==> config.mk <==
export PLATFORM = asap7
export DESIGN_NAME = change_dispenser
export DESIGN_NICKNAME = d
export VERILOG_FILES = /design/src/rtl/change_dispenser.sv
export SDC_FILE = /design/constraint.sdc
export NUM_CORES = 1
export LEC_CHECK = 0
export CORE_MARGIN = 1.5
export CORE_UTILIZATION = 51
export CORNER = TC
export DETAILED_ROUTE_END_ITERATION = 8
export DONT_BUFFER_PORTS = 1
export PLACE_DENSITY = 0.82
export SLEW_MARGIN = 10
export SYNTH_ARGS = -nofsm -noshare
export SYNTH_HDL_FRONTEND = slang
export SYNTH_SLANG_ARGS = --single-unit
==> constraint.sdc <==
# times in ps, capacitances in fF
create_clock -name clk -period 590 [get_ports clk]
set_input_delay 118 -clock clk [delete_from_list [all_inputs] [get_ports clk]]
set_output_delay 118 -clock clk [all_outputs]
set_load 3 [all_outputs]
==> src/rtl/change_dispenser.sv <==
// Coin-return engine: pays a cent amount out as timed eject pulses to five hoppers,
// largest coin first, skipping empty hoppers and reporting any unpaid remainder.
module change_dispenser #(
  parameter int PULSE_CYCLES = 4,
  parameter int GAP_CYCLES   = 2
) (
  input  logic       clk,
  input  logic       rst_n,
  input  logic       start,
  input  logic [8:0] amount,
  input  logic       emptyDollar,
  input  logic       emptyFifty,
  input  logic       emptyQuarter,
  input  logic       emptyDime,
  input  logic       emptyNickel,
  output logic       ejectDollar,
  output logic       ejectFifty,
  output logic       ejectQuarter,
  output logic       ejectDime,
  output logic       ejectNickel,
  output logic       busy,
  output logic       done,
  output logic       error,
  output logic [8:0] remaining,
  output logic [5:0] coinsOut
);

  typedef enum logic [2:0] {
    S_IDLE, S_SELECT, S_EJECT, S_GAP, S_DONE, S_FAULT
  } state_t;

  localparam int MAX_CYC = (PULSE_CYCLES > GAP_CYCLES) ? PULSE_CYCLES : GAP_CYCLES;
  localparam int CNT_W   = (MAX_CYC > 1) ? $clog2(MAX_CYC) : 1;
  localparam logic [CNT_W-1:0] PULSE_LAST = CNT_W'(PULSE_CYCLES - 1);
  localparam logic [CNT_W-1:0] GAP_LAST   = CNT_W'(GAP_CYCLES - 1);

  // Index 4 is the dollar hopper, index 0 the nickel hopper.
  function automatic logic [8:0] coin_value(input int idx);
    case (idx)
      4:       coin_value = 9'd100;
      3:       coin_value = 9'd50;
      2:       coin_value = 9'd25;
      1:       coin_value = 9'd10;
      default: coin_value = 9'd5;
    endcase
  endfunction

  state_t           state_q, state_d;
  logic [8:0]       rem_q, rem_d;
  logic [5:0]       coins_q, coins_d;
  logic             err_q, err_d;
  logic [4:0]       eject_q, eject_d;
  logic [CNT_W-1:0] cnt_q, cnt_d;

  logic [4:0] empty_vec;
  logic       pick_ok;
  logic [4:0] pick_onehot;
  logic [8:0] pick_val;
  logic       amount_bad;

  assign empty_vec  = {emptyDollar, emptyFifty, emptyQuarter, emptyDime, emptyNickel};
  assign amount_bad = (amount > 9'd500) || ((amount % 9'd5) != 9'd0);

  always_comb begin
    // NOTE: every combinational output gets a default first so no path can infer a latch.
    pick_ok     = 1'b0;
    pick_onehot = '0;
    pick_val    = '0;
    for (int i = 4; i >= 0; i--) begin
      if (!pick_ok && !empty_vec[i] && (coin_value(i) <= rem_q)) begin
        pick_ok        = 1'b1;
        pick_onehot[i] = 1'b1;
        pick_val       = coin_value(i);
      end
    end
  end

  always_comb begin
    state_d = state_q;
    rem_d   = rem_q;
    coins_d = coins_q;
    err_d   = err_q;
    eject_d = eject_q;
    cnt_d   = cnt_q;
    case (state_q)
      S_IDLE: begin
        if (start) begin
          rem_d   = amount;
          coins_d = '0;
          err_d   = amount_bad;
          state_d = amount_bad ? S_FAULT : S_SELECT;
        end
      end
      S_SELECT: begin
        if (rem_q == 9'd0) begin
          state_d = S_DONE;
        end else if (pick_ok) begin
          rem_d   = rem_q - pick_val;
          coins_d = (coins_q == 6'd63) ? coins_q : coins_q + 6'd1;
          eject_d = pick_onehot;
          cnt_d   = PULSE_LAST;
          state_d = S_EJECT;
        end else begin
          err_d   = 1'b1;
          state_d = S_FAULT;
        end
      end
      S_EJECT: begin
        if (cnt_q == '0) begin
          eject_d = '0;
          cnt_d   = GAP_LAST;
          state_d = S_GAP;
        end else begin
          cnt_d = cnt_q - 1'b1;
        end
      end
      S_GAP: begin
        if (cnt_q == '0) state_d = S_SELECT;
        else             cnt_d   = cnt_q - 1'b1;
      end
      default: state_d = S_IDLE;
    endcase
  end

  always_ff @(posedge clk) begin
    // NOTE: state registers use non-blocking assignments so every flop samples pre-edge values.
    if (!rst_n) begin
      state_q <= S_IDLE;
      rem_q   <= '0;
      coins_q <= '0;
      err_q   <= 1'b0;
      eject_q <= '0;
      cnt_q   <= '0;
    end else begin
      state_q <= state_d;
      rem_q   <= rem_d;
      coins_q <= coins_d;
      err_q   <= err_d;
      eject_q <= eject_d;
      cnt_q   <= cnt_d;
    end
  end

  assign {ejectDollar, ejectFifty, ejectQuarter, ejectDime, ejectNickel} = eject_q;
  assign busy      = (state_q != S_IDLE);
  assign done      = (state_q == S_DONE) || (state_q == S_FAULT);
  assign error     = err_q;
  assign remaining = rem_q;
  assign coinsOut  = coins_q;

endmodule

* Yosys cells after proc, flatten, opt, wreduce, memory -nomap -nowiden
Cells that the tools add are included.
Storage, ports and cells: input port bits 17, register bits 26, output and inout port bits 23, word-level logic and storage cells 107
Cells by class: mux-type cells 43, eq/ne operators 14, add/subtract/negate cells 3, $lt $le $gt $ge 6, divide/modulo/power cells 1, reduce and logical (&&, ||, !) cells 34
Operators with widths (count):
- two-way mux 9 bit | 7
- two-way mux 6 bit | 4
- two-way mux 3 bit | 6
- one-hot mux 9 bit (2 select lines) | 1
- != test 2 bit, second input constant | 8
- AND reduction 4 bit | 4
- two-way mux 5 bit | 3
- two-way mux 1 bit | 12
- one-hot mux 3 bit (4 select lines) | 1
- one-hot mux 6 bit (2 select lines) | 1
- one-hot mux 5 bit (2 select lines) | 1
- greater-than comparator 9 bit, second input constant | 1
- less-or-equal comparator 3 x 9 -> 1 bit, first input constant | 1
- less-or-equal comparator 4 x 9 -> 1 bit, first input constant | 1
- less-or-equal comparator 5 x 9 -> 1 bit, first input constant | 1
- less-or-equal comparator 6 x 9 -> 1 bit, first input constant | 1
- less-or-equal comparator 7 x 9 -> 1 bit, first input constant | 1
- logical AND 1 bit | 9
- logical NOT 1 bit | 9
- logical NOT 9 bit | 1
- remainder unit 9 x 3 -> 9 bit, second input constant | 1
- nonzero test 9 bit | 1
- subtractor 9 bit | 1
- two-way mux 2 bit | 4
- other kinds (16) | 21

* Longest topological paths before layout
word-level depth 23, depth in mapped cells 21

* Worst setup path after synthesis
No wires, ideal clock.
kind input to register, start input emptyDollar, end register rem_q[7] (netlist: remaining[7]), stages 19, setup slack -15.1 ps, path buffers 0, arrival time 588.1 ps, path through INVx1 AO221x2 NOR2x1 OR4x1 AO21x1 FAx1 INVx1 FAx1 INVx1 FAx1 FAx1 FAx1 INVx1 FAx1 AND3x1 AO21x1 OA211x2 AO21x1 AND2x2
Between the ends: cells in the longest elaborated chain, start to end 23, elaborated cells on any way between the ends 30
RTL lines:
- from (decl) | line 11 | input logic emptyDollar,
- logical NOT 1 bit (*) | line 70 | if (!pick_ok && !empty_vec[i] && (coin_value(i) <= rem_q)) begin
- logical AND 1 bit (*) | line 70
- two-way mux 1 bit | line 70
- logical NOT 1 bit | line 70
- logical AND 1 bit (2 in series) | line 70
- two-way mux 1 bit | line 70
- logical NOT 1 bit | line 70
- logical AND 1 bit (2 in series) | line 70
- (+4 left out)
- two-way mux 1 bit | line 70
- logical NOT 1 bit | line 70
- logical AND 1 bit (2 in series) | line 70
- two-way mux 9 bit | line 70
- subtractor 9 bit | line 98 | rem_d = rem_q - pick_val;
- two-way mux 9 bit | line 97 | end else if (pick_ok) begin
- two-way mux 9 bit | line 95 | if (rem_q == 9'd0) begin
- one-hot mux 9 bit (2 select lines) | line 85 | case (state_q)
- to (signal assigned) | line 136 | rem_q <= rem_d;
- to (decl) | line 49 | logic [8:0] rem_q, rem_d;
Mark *: on every way between the ends. The rest lies on a longest branch, timed or not. The select of a mux whose other input is x is not followed. A chain may end at the register's enable or synchronous reset.

* Worst setup path after layout
start register rem_q[8] (netlist: remaining[8]), end register rem_q[7] (netlist: remaining[7])
Between the ends: cells in the longest elaborated chain, start to end 23, elaborated cells on any way between the ends 36
RTL lines (line):
- less-or-equal comparator 7 x 9 -> 1 bit | 70
- logical AND 1 bit | 70
- two-way mux 1 bit | 70
- logical NOT 1 bit | 70
- logical AND 1 bit (2 in series) | 70
- two-way mux 1 bit | 70
- logical NOT 1 bit | 70
- logical AND 1 bit (2 in series) | 70
- (+4 left out)
- two-way mux 1 bit | 70
- logical NOT 1 bit | 70
- logical AND 1 bit (2 in series) | 70
- two-way mux 9 bit | 70
- subtractor 9 bit | 98
- two-way mux 9 bit | 97
- two-way mux 9 bit | 95
- one-hot mux 9 bit (2 select lines) | 85
Parallel ways exist; a longest one is shown, timed or not. The select of a mux whose other input is x is not followed.

==> impl_metrics.csv <==
group,metric,value,unit
setup_path,crit_type,"flop to flop",
timing,setup_viol,1,
clock_network,cts-root-buf,"BUFx2",
finish,syn_to_final_growth,5.88,%
clock_network,path_clk_slew,48,ps
worst_hold_path,hold_start,"rst_n",
place,gp_congestion,0.528,
timing,worst_slew_pin_slew,148,ps
setup_path,path_common_cell,"FAx1",
finish,fin_nets,329,
setup_path,cpLargestDelayFamily,"adder cells",
timing,hold_violations,0,
setup_path,cp-end-kind,"flop",
place,portBuffers,0,
synthesis,syn_area_per_cell,0.114,um2
run,maxCapViolations,0,
place,dp_hpwl,551,um
drt,drc,0,
drt,wl_per_cell,1.90,um
synthesis,ys.flop_type,"DFFHQNx1",
synthesis,yosys_warnings,1,
finish,diodes,0,
setup_path,cp.required,636,ps
timing,finalCritPeriodShare,101,%
setup_path,crit_path_top_delay_cell,"DFFHQNx1",
timing,final.setup.tns,-3.99,ps
power_and_ir_drop,pwr_density_cell,11500,nW/um2
setup_path,path_cells,"AND5x2, AOI211x1, AO221x2, OR4x1, AO21x1, FAx1, INVx1, FAx1, INVx1, FAx1, FAx1, FAx1, INVx1, FAx1, AND3x1, AO21x1, OA211x2, AO21x1, AND2x2",
global_routing,grt_pass1_wl,1.11,mm
timing,fmax,1680,MHz
clock_network,clkLatencyLatePin,52,ps
floorplanning,die_w,11.2,um
clock_network,h-tree-depth,1,
power_and_ir_drop,peakVddDrop,3040,uV
setup_path,rrSetupSlack,-4,ps
synthesis,synth-seq-cells,26,
synthesis,synthTopCellsByCount,"INVx1 (44), AO21x1 (28), DFFHQNx1 (26), NOR2x1 (23), AND3x1 (20)",
global_routing,grt_usage,6.68,%
synthesis,ys_types,38,
global_routing,overflow,0,
setup_path,path_max_fanout,5,
finish,drive_above_1_share,32.5,%
setup_path,critPathLaunchType,"flop",
worst_hold_path,min_path_type,"input port to flop",
floorplanning,top_level_ports,40,
run_status,violations,"negative setup slack",
synthesis,async_reset_ff_share,0,%
global_routing,grt_start_max_net_pins,26,
synthesis,synth.top_cell.area_share,22.1,%
timing,period_needed,594,ps
synthesis,synth_top_area_cell,"DFFHQNx1",
place,dp_cells,356,
synthesis,synth_nets,323,
timing,skew,5.15,ps
drt,vias,2626,
synthesis,syn_area,34.2,um2
timing,whs,57.1,ps
floorplanning,coreArea,63.8,um2
floorplanning,dieArea,125,um2
drt,drt_iter0_markers,28,
floorplanning,start_util,53.6,%
drt,routed_via_density,7.23,
clock_network,cts_hold_buf,0,
power_and_ir_drop,total_power,0.417,mW
floorplanning,die_h,11.2,um
run_status,status,"complete, but fails checks",
worst_hold_path,hold_path_end,"coinsOut[1]",
worst_hold_path,worstHoldPathCells,1,
clock_network,cts_sinks,26,
clock_network,clk_path_buf_depth,2,
floorplanning,rows,29,
drt,dr.pass1.iters,4,
synthesis,synth_cells,300,
timing,fin_ws,-3.99,ps
drt,ant_nets,0,
timing,maxSlewViolCount,0,
finish,n_fill_cell,344,
setup_path,arrival,640,ps
finish,finalNonFillerCells,363,
clock_network,cts_buffers,3,
synthesis,yosysMostFrequentCell,"INVx1",
setup_path,critPathMaxStageDelay,75,ps
setup_path,r2r_start,"remaining[8]",
setup_path,cp_num_buf_inv,3,
synthesis,synth-seq-area-share,22.1,%
timing,rsz0062_at_grt,"yes",
power_and_ir_drop,power.leakage,29.5,nW
setup_path,r2r.worst_path.cells,19,
clock_network,cts_tree,"done",
synthesis,synth_area_leaders,"DFFHQNx1 (22%), AO21x1 (7.2%), NOR2x1 (5.9%), OA211x2 (5.8%), INVx1 (5.6%)",
timing,max_slew_margin,53.9,%
setup_path,r2r_end,"remaining[7]",
global_routing,grt_pass1_vias,2405,
drt,postRouteWirelength,689,um
==> logic make-up (layout without fill, tap and decap cells) <==
kind of cell	Yosys count	after routing	share of synthesized area, %
AOI/OAI and AO/OA	93	93	31.9
and+or+nand+nor	107	107	29.5
adders and majority gates	6	6	3.58
buffers and inverters	63	68	10.6
DFF	26	26	22.1
xor gates and xnor gates	5	5	2.34
==> stage by stage <==
stage / setup WS, ps / instance area, um2 / utilization [%]
after floorplan: -15.1 / 34.2 / -
after global placement: 4.37 / 35.7 / 55.9
after detailed placement: -4.78 / 35.7 / 55.9
after CTS: -4.59 / 36.2 / 56.6
after global routing: -27.4 / 36.3 / 56.8
final: -3.99 / 36.3 / 56.8
==> sequential cells by signal (all words and copies together), names as in the netlist <==
signal and flops:
eject_q 5, cnt_q 2, error 1, state_q 3, remaining 9, coinsOut 6
==> cell usage in the layout (no fill, tap or decap), types with 6 or more instances in the layout <==
master / instances
AND3x1: 20
FAx1: 6
AND4x1: 8
NOR2x1: 23
OA21x2: 18
AO21x1: 28
NAND2x1: 18
INVx1: 44
AND2x2: 14
OA211x2: 17
BUFx3: 19
OAI21x1: 7
OR2x2: 7
DFFHQNx1: 25
==> routing by layer <==
layer | vias up | GRT usage (%) | routed length, um
M5 | 0 | 1.60 | 32
M2 | 1364 | 14.3 | 233
M6 | 0 | 0 | 0
M4 | 25 | 2.45 | 89
M1 | 1036 | - | -
M3 | 201 | 13.9 | 334
M7 | - | 0 | 0
==> how the worst max path moves through the flow <==
stage / slack (ps) / depth (start not counted) / to / from
global placement: 4 / 19 / remaining[7] / emptyQuarter
detailed placement: -5 / 19 / remaining[7] / emptyQuarter
CTS: -5 / 19 / remaining[7] / remaining[8]
global route: -27 / 19 / remaining[7] / remaining[6]
finish: -4 / 19 / remaining[7] / remaining[8]
floorplan: -15 / 19 / remaining[7] / emptyDollar
==> layout make-up <==
| class | instances | area (um2) | area share, % |
|---|---|---|---|
| well taps | 58 | 1.69 | 4.66 |
| multi-input cells | 211 | 23.0 | 63.5 |
| repair buffers | 19 | 1.66 | 4.58 |
| clock inverters | 1 | 0.0729 | 0.201 |
| inverters | 45 | 1.98 | 5.47 |
| clock buffers | 3 | 0.219 | 0.603 |
| flip-flops and latches | 26 | 7.60 | 20.9 |
==> report_power, final <==
part	switching, mW	internal, mW	total [mW]	leakage, nW
clock	0.0169	0.00606	0.0230	0.281
sequential	0.0198	0.0793	0.0991	5.85
combinational	0.160	0.135	0.295	23.4
total	0.197	0.221	0.417	29.5
==> repair_timing <==
item | 4_1_cts | 5_1_grt
endpoints found under the setup margin | 1 | 2
setup buffers | 2 | 1
gates resized for setup | 0 | 1
gates cloned | 0 | 0
pin swaps | 0 | 1
(Power assumes the default switching activity.)
